`src/rtl/imem_boot_loader.sv`:
```
// Purpose: loads a length-prefixed, XOR-checksummed byte image into instruction memory and holds the CPU in reset until it verifies.
// Latency: each memory write is issued one cycle after the fourth byte of its word; done/err are visible one cycle after the deciding byte.
// Backpressure: o_byte_ready is high in the byte-consuming states; word writes sit in a registered stage, so back-to-back bytes never stall.
module imem_boot_loader #(
   parameter int ADDR_W = 10
) (
   input  logic              i_clk,
   input  logic              i_rstn,
   input  logic              i_start,
   input  logic              i_byte_valid,
   input  logic [7:0]        i_byte,
   output logic              o_byte_ready,
   output logic              o_imem_we,
   output logic [ADDR_W-1:0] o_imem_addr,
   output logic [31:0]       o_imem_wdata,
   output logic              o_cpu_rstn,
   output logic              o_busy,
   output logic              o_done,
   output logic              o_err,
   output logic [ADDR_W:0]   o_word_cnt
);

   // 17 bits so that a full 16-bit length can be compared against 2**ADDR_W
   localparam logic [16:0]     MAX_WORDS = 17'(2 ** ADDR_W);
   localparam logic [ADDR_W:0] ONE_WORD  = {{ADDR_W{1'b0}}, 1'b1};

   typedef enum logic [2:0] {
      S_IDLE, S_LEN_LO, S_LEN_HI, S_DATA, S_CSUM, S_DONE, S_ERR
   } state_t;

   state_t          state;
   state_t          state_nxt;

   logic [7:0]      len_lo;
   logic [ADDR_W:0] len_words;
   logic [1:0]      lane;
   logic [23:0]     lane_buf;
   logic [7:0]      csum;

   logic            accept;
   logic            start_load;
   logic [16:0]     len_full;
   logic            len_bad;
   logic            last_word;

   assign accept     = i_byte_valid && o_byte_ready;
   assign start_load = i_start && (state == S_IDLE || state == S_DONE || state == S_ERR);
   assign len_full   = {1'b0, i_byte, len_lo};
   assign len_bad    = (len_full == 17'd0) || (len_full > MAX_WORDS);
   // o_word_cnt still counts completed words here, so +1 names the word whose lane 3 is arriving
   assign last_word  = (lane == 2'd3) && ((o_word_cnt + ONE_WORD) == len_words);

   // State register
   always_ff @(posedge i_clk or negedge i_rstn) begin
      if (!i_rstn) state <= S_IDLE;
      else         state <= state_nxt;
   end

   // Next-state logic: advance on accepted bytes, start only from a resting state
   always_comb begin
      state_nxt = state;
      case (state)
         S_IDLE, S_DONE, S_ERR: if (i_start) state_nxt = S_LEN_LO;
         S_LEN_LO:              if (accept) state_nxt = S_LEN_HI;
         S_LEN_HI:              if (accept) state_nxt = len_bad ? S_ERR : S_DATA;
         S_DATA:                if (accept && last_word) state_nxt = S_CSUM;
         S_CSUM:                if (accept) state_nxt = (i_byte == csum) ? S_DONE : S_ERR;
         default:               state_nxt = S_IDLE;
      endcase
   end

   // Output decode: the loader takes bytes only in the states that consume the stream
   always_comb begin
      o_byte_ready = 1'b0;
      case (state)
         S_LEN_LO, S_LEN_HI, S_DATA, S_CSUM: o_byte_ready = 1'b1;
         default:                            o_byte_ready = 1'b0;
      endcase
   end

   // Datapath: length capture, lane assembly, checksum, write stage and status flags
   always_ff @(posedge i_clk or negedge i_rstn) begin
      if (!i_rstn) begin
         len_lo       <= '0;
         len_words    <= '0;
         lane         <= '0;
         lane_buf     <= '0;
         csum         <= '0;
         o_imem_we    <= 1'b0;
         o_imem_addr  <= '0;
         o_imem_wdata <= '0;
         o_word_cnt   <= '0;
         o_cpu_rstn   <= 1'b0;
         o_busy       <= 1'b0;
         o_done       <= 1'b0;
         o_err        <= 1'b0;
      end else begin
         o_imem_we <= 1'b0;
         if (start_load) begin
            lane       <= '0;
            csum       <= '0;
            o_word_cnt <= '0;
            o_done     <= 1'b0;
            o_err      <= 1'b0;
            o_busy     <= 1'b1;
            o_cpu_rstn <= 1'b0;
         end
         if (accept) begin
            case (state)
               S_LEN_LO: begin
                  len_lo <= i_byte;
                  csum   <= csum ^ i_byte;
               end
               S_LEN_HI: begin
                  csum      <= csum ^ i_byte;
                  len_words <= len_full[ADDR_W:0];
                  if (len_bad) begin
                     o_err  <= 1'b1;
                     o_busy <= 1'b0;
                  end
               end
               S_DATA: begin
                  csum <= csum ^ i_byte;
                  lane <= lane + 2'd1;
                  case (lane)
                     2'd0: lane_buf[7:0]   <= i_byte;
                     2'd1: lane_buf[15:8]  <= i_byte;
                     2'd2: lane_buf[23:16] <= i_byte;
                     default: begin
                        o_imem_we    <= 1'b1;
                        o_imem_addr  <= o_word_cnt[ADDR_W-1:0];
                        o_imem_wdata <= {i_byte, lane_buf};
                        o_word_cnt   <= o_word_cnt + ONE_WORD;
                     end
                  endcase
               end
               S_CSUM: begin
                  o_busy <= 1'b0;
                  if (i_byte == csum) begin
                     o_done     <= 1'b1;
                     o_cpu_rstn <= 1'b1;
                  end else begin
                     o_err <= 1'b1;
                  end
               end
               default: ;
            endcase
         end
      end
   end

endmodule
```
`config.mk`:
```
export PLATFORM = asap7
export DESIGN_NAME = imem_boot_loader
export DESIGN_NICKNAME = d
export VERILOG_FILES = /design/src/rtl/imem_boot_loader.sv
export SDC_FILE = /design/constraint.sdc
export NUM_CORES = 1
export LEC_CHECK = 0
export BUFFER_PORTS_ARGS = -buffer_cell BUFx2_ASAP7_75t_R
export CORE_ASPECT_RATIO = 1.4
export CORE_MARGIN = 1.5
export CORE_UTILIZATION = 50
export CORNER = WC
export DETAILED_ROUTE_END_ITERATION = 8
export PLACE_DENSITY_LB_ADDON = 0.1
export SLEW_MARGIN = 20
export SYNTH_ARGS = -nofsm -noshare
export SYNTH_HDL_FRONTEND = slang
export SYNTH_SLANG_ARGS = --single-unit
```
`constraint.sdc`:
```
# times in ps, capacitances in fF
create_clock -name i_clk -period 780 [get_ports i_clk]
set_input_delay 156 -clock i_clk [delete_from_list [all_inputs] [get_ports i_clk]]
set_output_delay 156 -clock i_clk [all_outputs]
set_load 2 [all_outputs]
```
; ---- Yosys cells after proc, flatten, opt, wreduce, memory -nomap -nowiden
; Index checks and enable logic that the tools add are counted.
[classes]
addsub = 2
n_mul = 0
div = 0
order_cmp = 1
eq_ne = 16
shifts = 0
mux = 39
bitwise = 2
reduce_logical = 21
[op_table]
columns = op, count
row1 = 2-to-1 mux 11 bit, 4
row2 = 2-to-1 mux 8 bit, 3
row3 = 2-to-1 mux 1 bit, 19
row4 = 2-to-1 mux 3 bit, 6
row5 = zero test 17 bit, 1
row6 = greater-than comparator 16 x 11 -> 1 bit (second input constant), 1
row7 = case mux 3 bit (5 select lines), 1
row8 = AND reduction 3 bit, 4
row9 = adder 11 x 1 -> 11 bit (second input constant), 1
row10 = == test 11 bit, 1
row11 = inequality test 2 bit (second input constant), 5
row12 = == test 3 bit (second input constant), 3
row13 = OR reduction 3 bit, 3
row14 = == test 8 bit, 1
row15 = 2-to-1 mux 2 bit, 4
row16 = XOR 8 bit, 1
row17 = == test 3 x 2 -> 1 bit (second input constant), 2
row18 = AND reduction 5 bit, 1
row19 = == test 2 bit (second input constant), 2
row20 = logical AND 1 bit, 4
row21 = case mux 1 bit (2 select lines), 2
row22 = AND reduction 2 bit, 2
row23 = OR reduction 4 bit, 1
row24 = == test 3 x 1 -> 1 bit (second input constant), 1
row25 = 6 further kinds, 8
[totals]
register_bits = 114
latch_bits = 0
ramBits = 0
mem_bits_ro = 0
in_bits = 12
word_cells = 97
mem_count = 0

; ---- Depth between registers and ports, before layout
; Gate-level depths: netlist (run 1).
[logic_depth]
word_depth = 8
mapped_depth = 9

; ---- Worst setup path after synthesis (run 1)
; Ideal clock, no wire load.
[synth_timing]
kind = reg2reg
start = register o_word_cnt[1]
end = register state[2]
setup_ps = 34.0
arrival_ps = 495.2
required_ps = 746.0
slack_ps = 250.8
stages_incl_launch_ff = 8
n_path_buf = 1
synth_period_minus_slack_ps = 529.2
path_cell_list = DFFASRHQNx1 > OR5x1 > BUFx6f > OR5x2 > XNOR2x1 > AND5x1 > AO211x2 > OA21x2
[synth_between]
elab_chain_cells = 6
[synth_lines]
columns = element, line
row1 = "start, declared", 20  ; output logic [ADDR_W:0] o_word_cnt
row2 = "start signal, assigned", 133  ; o_word_cnt <= o_word_cnt + ONE_WORD;
row3 = adder 11 x 1 -> 11 bit, 51  ; assign last_word = (lane == 2'd3) && ((o_word_cnt + ONE_WORD) == len_words);
row4 = == test 11 bit, 51
row5 = logical AND 1 bit, 51
row6 = logical AND 1 bit, 66  ; S_DATA: if (accept && last_word) state_nxt = S_CSUM;
row7 = inequality test 2 bit (no line), n/a
row8 = AND reduction 5 bit (no line), n/a
row9 = "end signal, assigned", 56  ; else state <= state_nxt;
row10 = "end, declared", 31  ; state_t state;
; No other way between the ends.
; A chain may end at the register's enable or synchronous reset.

; ---- Worst setup path after layout (run 1)
[layout_timing]
start = register state[0]
end = register lane_buf[8]
[layout_between]
elab_chain_cells = 5
[layout_lines]
columns = element, line
row1 = == test 3 x 1 -> 1 bit (tied with other cells), 75  ; case (state)
row2 = OR reduction 4 bit, 75
row3 = 2-to-1 mux 1 bit, 75
row4 = logical AND 1 bit, 46  ; assign accept = i_byte_valid && o_byte_ready;
row5 = AND reduction 3 bit (no line) *, n/a
row6 = "end signal, assigned", 127  ; 2'd1: lane_buf[15:8] <= i_byte;
row7 = "end, declared", 37  ; logic [23:0] lane_buf;
; Every way passes the cells marked *; elsewhere a longest branch is shown, timed or not.

==> out/results.tsv, run 1 <==
metric	value	unit
outcome	finished clean	
drv_slew	0	
relSlewSlack	30.45	%
clk_latency	121	ps
post_drt_wl_per_cell	1.873	um
cp-start-kind	register	
critPathCaptureType	register	
netlist.area_leader.share	51.28	%
synth_area	84.27	sq um
core	164.9	sq um
syn_to_final_growth	20.10	%
grt_pass1_wl	2.580	mm
power.density	6906	mW/mm^2
finalCriticalPeriod	619.3	ps
synth_seq_cells	114	
port_buffers	70	
final_area	101.2	sq um
ctsHoldBuffers	0	
p_leak	951.0	nW
skew	8.229	ps
grt_overflow	0	
first_pass_iters	4	
cts_setup_buffers	0	
root_buffer	BUFx4	
grt_usage	7.743	%
viasPerCell	6.314	
ys_seq_area_share	51.28	%
antennaDiodeCount	0	
synth_cell_type_count	40	
die_x	13.97	um
synthCells	563	
cp.arrival	705	ps
io_pins	71	
crit_type	reg -> reg	
dieArea	256.5	sq um
hold_class	in -> async	
place_congestion	0.5210	
drive_above_1_share	30.08	%
rsz0062_at_grt	false	
worstMarginPinSlew	222.6	ps
grt_max_degree	80	
htreeDepth	4	
cts.sinks	114	
die_h	18.36	um
start_util	51.10	%
numCtsBuffers	17	
drc	0	
avgSynthCellArea	0.1497	sq um
totalWireLength	1.611	mm
timing.setup.tns	0	ps
clkTransAtPathRegs	21	ps
grt_pass1_vias	5128	
cts_resized	0	
cts_tree	built	
rows	56	
finalCritPeriodShare	79.40	%
synthTopCellsByArea	DFFASRHQNx1 51%, AO21x1 7.2%, OA21x2 6.4%, XNOR2x2 5.1%, NAND2x1 4.6%	
crit_fanout	24	
placed_area	95.41	sq um
cp.required	866	ps
clock.fmax	1.615	GHz
yosysWarnings	1	
drtAntennaViolNets	0	
hpwl	1.165	mm
ir_worst_vdd	0.002984	V
layout_common_cells	114 x DFFASRHQNx1, 114 x TIEHIx1, 75 x BUFx2, 72 x INVx1, 69 x AO21x1	
post-synth-top-area-cell	DFFASRHQNx1	
holdWs	27.32	ps
cts_buffer_depth	2	
final_nets	748	
setup_viol	0	
drt_iter0_drc	121	
via_count	5430	
max_cap_violations	0	
report.final.hold_viol_count	0	
==> kinds of logic after synthesis <==
| group | count (synthesis) | synth area share [%] |
|---|---|---|
| compound gates | 161 | 19.62 |
| simple gates | 143 | 15.67 |
| flops | 114 | 51.28 |
| buf+inv | 114 | 7.647 |
| other cells | 1 | 0.05190 |
| xor+xnor | 30 | 5.727 |
==> critical path: stages, from the launching register on <==
cell and delay [ps]:
DFFASRHQNx1 141, INVx1 67, AND4x1 70, BUFx2 89, AND3x1 144, OA21x2 68
==> layout make-up <==
type                            instances  area [sq um]
Timing Repair Buffer                   81         7.013
Clock inverter                          8        0.6269
Multi-Input combinational cell        334         34.57
Inverter                               74         3.295
Sequential cell                       114         43.22
Fill cell                             899         63.71
Tap cell                              112         3.266
Tie cell                              114         4.986
Clock buffer                           23         4.243
==> per-layer routing <==
| metal | vias to the layer above | share of wire (%) | track usage (%) | wire length (um) |
|---|---|---|---|---|
| M2 | 3072 | 37 | 17.53 | 602 |
| M3 | 242 | 52 | 15.93 | 845 |
| M5 | 0 | 2.3 | 1.960 | 37 |
| M6 | 0 | 0 | 0 | 0 |
| M4 | 48 | 7.8 | 2.412 | 126 |
| M7 | - | 0 | 0 | 0 |
| M1 | 2068 | - | - | - |
==> synthesized netlist by cell type <==
master       instances
NAND2x1             44
BUFx4f               1
AO22x1               1
AOI21x1             11
OA211x2              1
AND4x2               2
AND5x1               3
OR5x2                1
AND3x1              16
NOR3x1               1
DFFASRHQNx1        114
XOR2x2               2
XNOR2x2             27
AND4x1               6
BUFx2               32
AO21x1              69
NAND2x2              1
OR5x1                2
OAI21x1              9
TIEHIx1              1
OAI22x1              9
INVx3                1
INVx1               73
NOR2x1              36
BUFx6f               2
NAND3x1              1
OA22x2               2
NOR2x2               1
XNOR2x1              1
AND2x2              14
BUFx3                5
OR4x2                1
AO211x2              1
OA222x2              1
AOI22x1              1
OR2x2                4
OR4x1                5
OA21x2              53
AO32x1               3
OR3x1                5
==> power breakdown <==
group | switching (W) | leakage (nW) | internal (W)
registers | 0.0000502 | 260 | 0.000217
logic | 0.000131 | 596 | 0.000153
clock network | 0.0000556 | 95.1 | 0.0000902
total | 0.000237 | 951 | 0.000461
==> final timing paths <==
check	from	end	slack (ps)	cells after the start
setup reg to reg	state[0]	lane_buf[8]	161	5
hold / removal	i_rstn	o_imem_addr[6]	27	1
setup / recovery	state[0]	lane_buf[8]	161	5
max in group asynchronous	i_rstn	csum[6]	593	3
min in group i_clk	o_imem_addr[2]	o_imem_addr[2]	84	1
hold reg to reg	o_imem_addr[2]	o_imem_addr[2]	84	1
==> metrics by stage <==
step	utilization, %	cells	power (W)	worst slack [ps]
after floorplan	-	676	0.0004983	250.8
after detailed placement	57.85	825	0.0005549	167.6
after global routing	61.37	860	0.0007269	139.7
after CTS	60.80	856	0.0007018	162.8
after global placement	57.53	823	0.0005499	178.8
final	61.37	860	0.0006990	160.7
==> flip-flops by register name, summed over array words and instances, names as in the netlist <==
register,flops
csum,8
lane,2
lane_buf,24
len_lo,8
len_words,11
o_busy,1
o_cpu_rstn,1
o_done,1
o_err,1
o_imem_addr,10
o_imem_wdata,32
o_imem_we,1
o_word_cnt,11
state,3
Power figures use the tool's default switching activity.
==> run 2: changes to the inputs <==
==> constraint.sdc (replaced) <==
# times in ps, capacitances in fF
create_clock -name i_clk -period 590 [get_ports i_clk]
set_input_delay 118 -clock i_clk [delete_from_list [all_inputs] [get_ports i_clk]]
set_output_delay 118 -clock i_clk [all_outputs]
set_load 2 [all_outputs]
==> run 2 against run 1 <==
  * Sequential share of layout area is 0.080 points lower
  * Power is 34% higher
  * Non-clock buffer count is 8 higher
  * Via count is 3.8% higher
  * Die area stayed put
  * Sequential cell count stayed put
  * Clock skew hardly changed
  * Cell area is 0.19% higher
  * First-iteration DRC count is 7.4% higher
  * Cell count is 1.0% higher
  * Clock power is 42% higher
  * Critical path type is now reg -> out
  * Critical endpoint is now o_byte_ready
  * Largest cell class unchanged
==> out/results.tsv, run 2 (synthesized netlist as in run 1, its figures left out) <==
metric	value	unit
clkTransAtPathRegs	21	ps
regMostFlops	o_imem_wdata	
critical-path-top-delay-family	flip-flops	
dr_wl_m3	867	um
cts_setup_buffers	0	
cts.sinks	114	
dieArea	256.5	sq um
p_leak	943.5	nW
clock.fmax	1.788	GHz
rows	56	
totalWireLength	1.643	mm
htreeDepth	4	
grt_pass1_wl	2.674	mm
drive_above_1_share	30.91	%
grt_overflow	0	
relSlewSlack	30.59	%
finalCriticalPeriod	559.3	ps
cp-start-kind	register	
placed_area	96.10	sq um
cp_slowest_cell	DFFASRHQNx1	
syn_to_final_growth	20.33	%
core	164.9	sq um
numCtsBuffers	17	
via_count	5639	
post_drt_wl_per_cell	1.891	um
final_nets	756	
slowest_delay	103	ps
skew	8.246	ps
drv_slew	0	
reg_top3	o_imem_wdata (32), lane_buf (24)	
report.final.hold_viol_count	0	
die_x	13.97	um
hpwl	1.197	mm
nFillCells	918	
layout_common_cells	114 x DFFASRHQNx1, 114 x TIEHIx1, 84 x BUFx2, 72 x INVx1, 69 x AO21x1	
place_congestion	0.5259	
start_util	51.10	%
rr_startpoint	o_word_cnt[4]	
io_pins	71	
worstMarginPinSlew	222.1	ps
clk_latency	121	ps
root_buffer	BUFx4	
cts_buffer_depth	2	
timing.setup.tns	0	ps
grt_usage	7.989	%
first_pass_iters	3	
grt_pass1_vias	5331	
startpoint	state[1]	
outcome	finished clean	
finalCritPeriodShare	94.79	%
cpMostUsedCell	BUFx2	
power.density	9269	mW/mm^2
cp.arrival	441	ps
port_buffers	70	
cts_resized	0	
die_h	18.36	um
crit_buf_inv	2	
drtAntennaViolNets	0	
wl_m4	132	um
wl_m2	607	um
cp.required	472	ps
ir_worst_vdd	0.004219	V
cts_tree	built	
crit_fanout	9	
grt_max_degree	71	
utilization	61.48	%
critPathCaptureType	output port	
drt_iter0_drc	130	
largest_reg_flops	32	
rsz0062_at_grt	false	
final_area	101.4	sq um
setup_viol	0	
drc	0	
ctsHoldBuffers	0	
power	0.0009399	W
crit_type	reg -> out	
viasPerCell	6.489	
hold_class	in -> async	
max_cap_violations	0	
path_cells	BUFx2 -> NAND2x1 -> XNOR2x2 -> BUFx2	
antennaDiodeCount	0	
## run 2: metal layers
metal  up-vias  track usage, %  share of wire (%)
M7           -               0                  0
M6           0               0                  0
M5           2           1.852                2.1
M4          45           2.581                8.0
M3         305           16.94                 53
M2        3202           17.53                 37
M1        2085               -                  -
## run 2: layout make-up
cell class	instances	area, sq um	area share (%)
Sequential cell	114	43.22	42.62
Multi-Input combinational cell	334	34.57	34.09
Timing Repair Buffer	89	6.765	6.671
Tie cell	114	4.986	4.917
Clock buffer	26	4.826	4.759
Inverter	74	3.295	3.249
Tap cell	112	3.266	3.221
Clock inverter	6	0.4811	0.4745
## run 2: path summary, 6_finish.rpt
check / depth (start not counted) / slack (ps) / to
setup / recovery: 4 / 31 / o_byte_ready
hold / removal: 1 / 31 / o_imem_addr[6]
setup reg to reg: 6 / 50 / state[2]
hold reg to reg: 1 / 86 / len_words[7]
max in group asynchronous: 2 / 385 / lane_buf[11]
min in group i_clk: 2 / 46 / o_err
## run 2: through the flow
| step | hold WS [ps] | worst slack [ps] | cells |
|---|---|---|---|
| 6_report | 31.44 | 30.73 | 869 |
| 5_1_grt | 29.29 | 14.49 | 869 |
| 4_1_cts | 36.80 | 30.46 | 869 |
| 3_5_place_dp | 87.04 | 61.46 | 837 |
| 3_3_place_gp | 84.21 | 64.00 | 837 |
| 2_1_floorplan | 80.44 | 60.82 | 676 |
## run 2: worst reg2reg max path: cells and delay by family, from the launching register on
family / cells / stage delay (ps)
AOI/OAI and AO/OA: 2 / 76
DFF: 1 / 105
xor gates and xnor gates: 1 / 30
and+or+nand+nor: 3 / 295
## run 2: where the power goes
group | switching (W) | internal, W | total (W)
sequential | 0.0000590 | 0.000287 | 0.000347
combinational | 0.000183 | 0.000203 | 0.000386
clock | 0.0000731 | 0.000134 | 0.000207
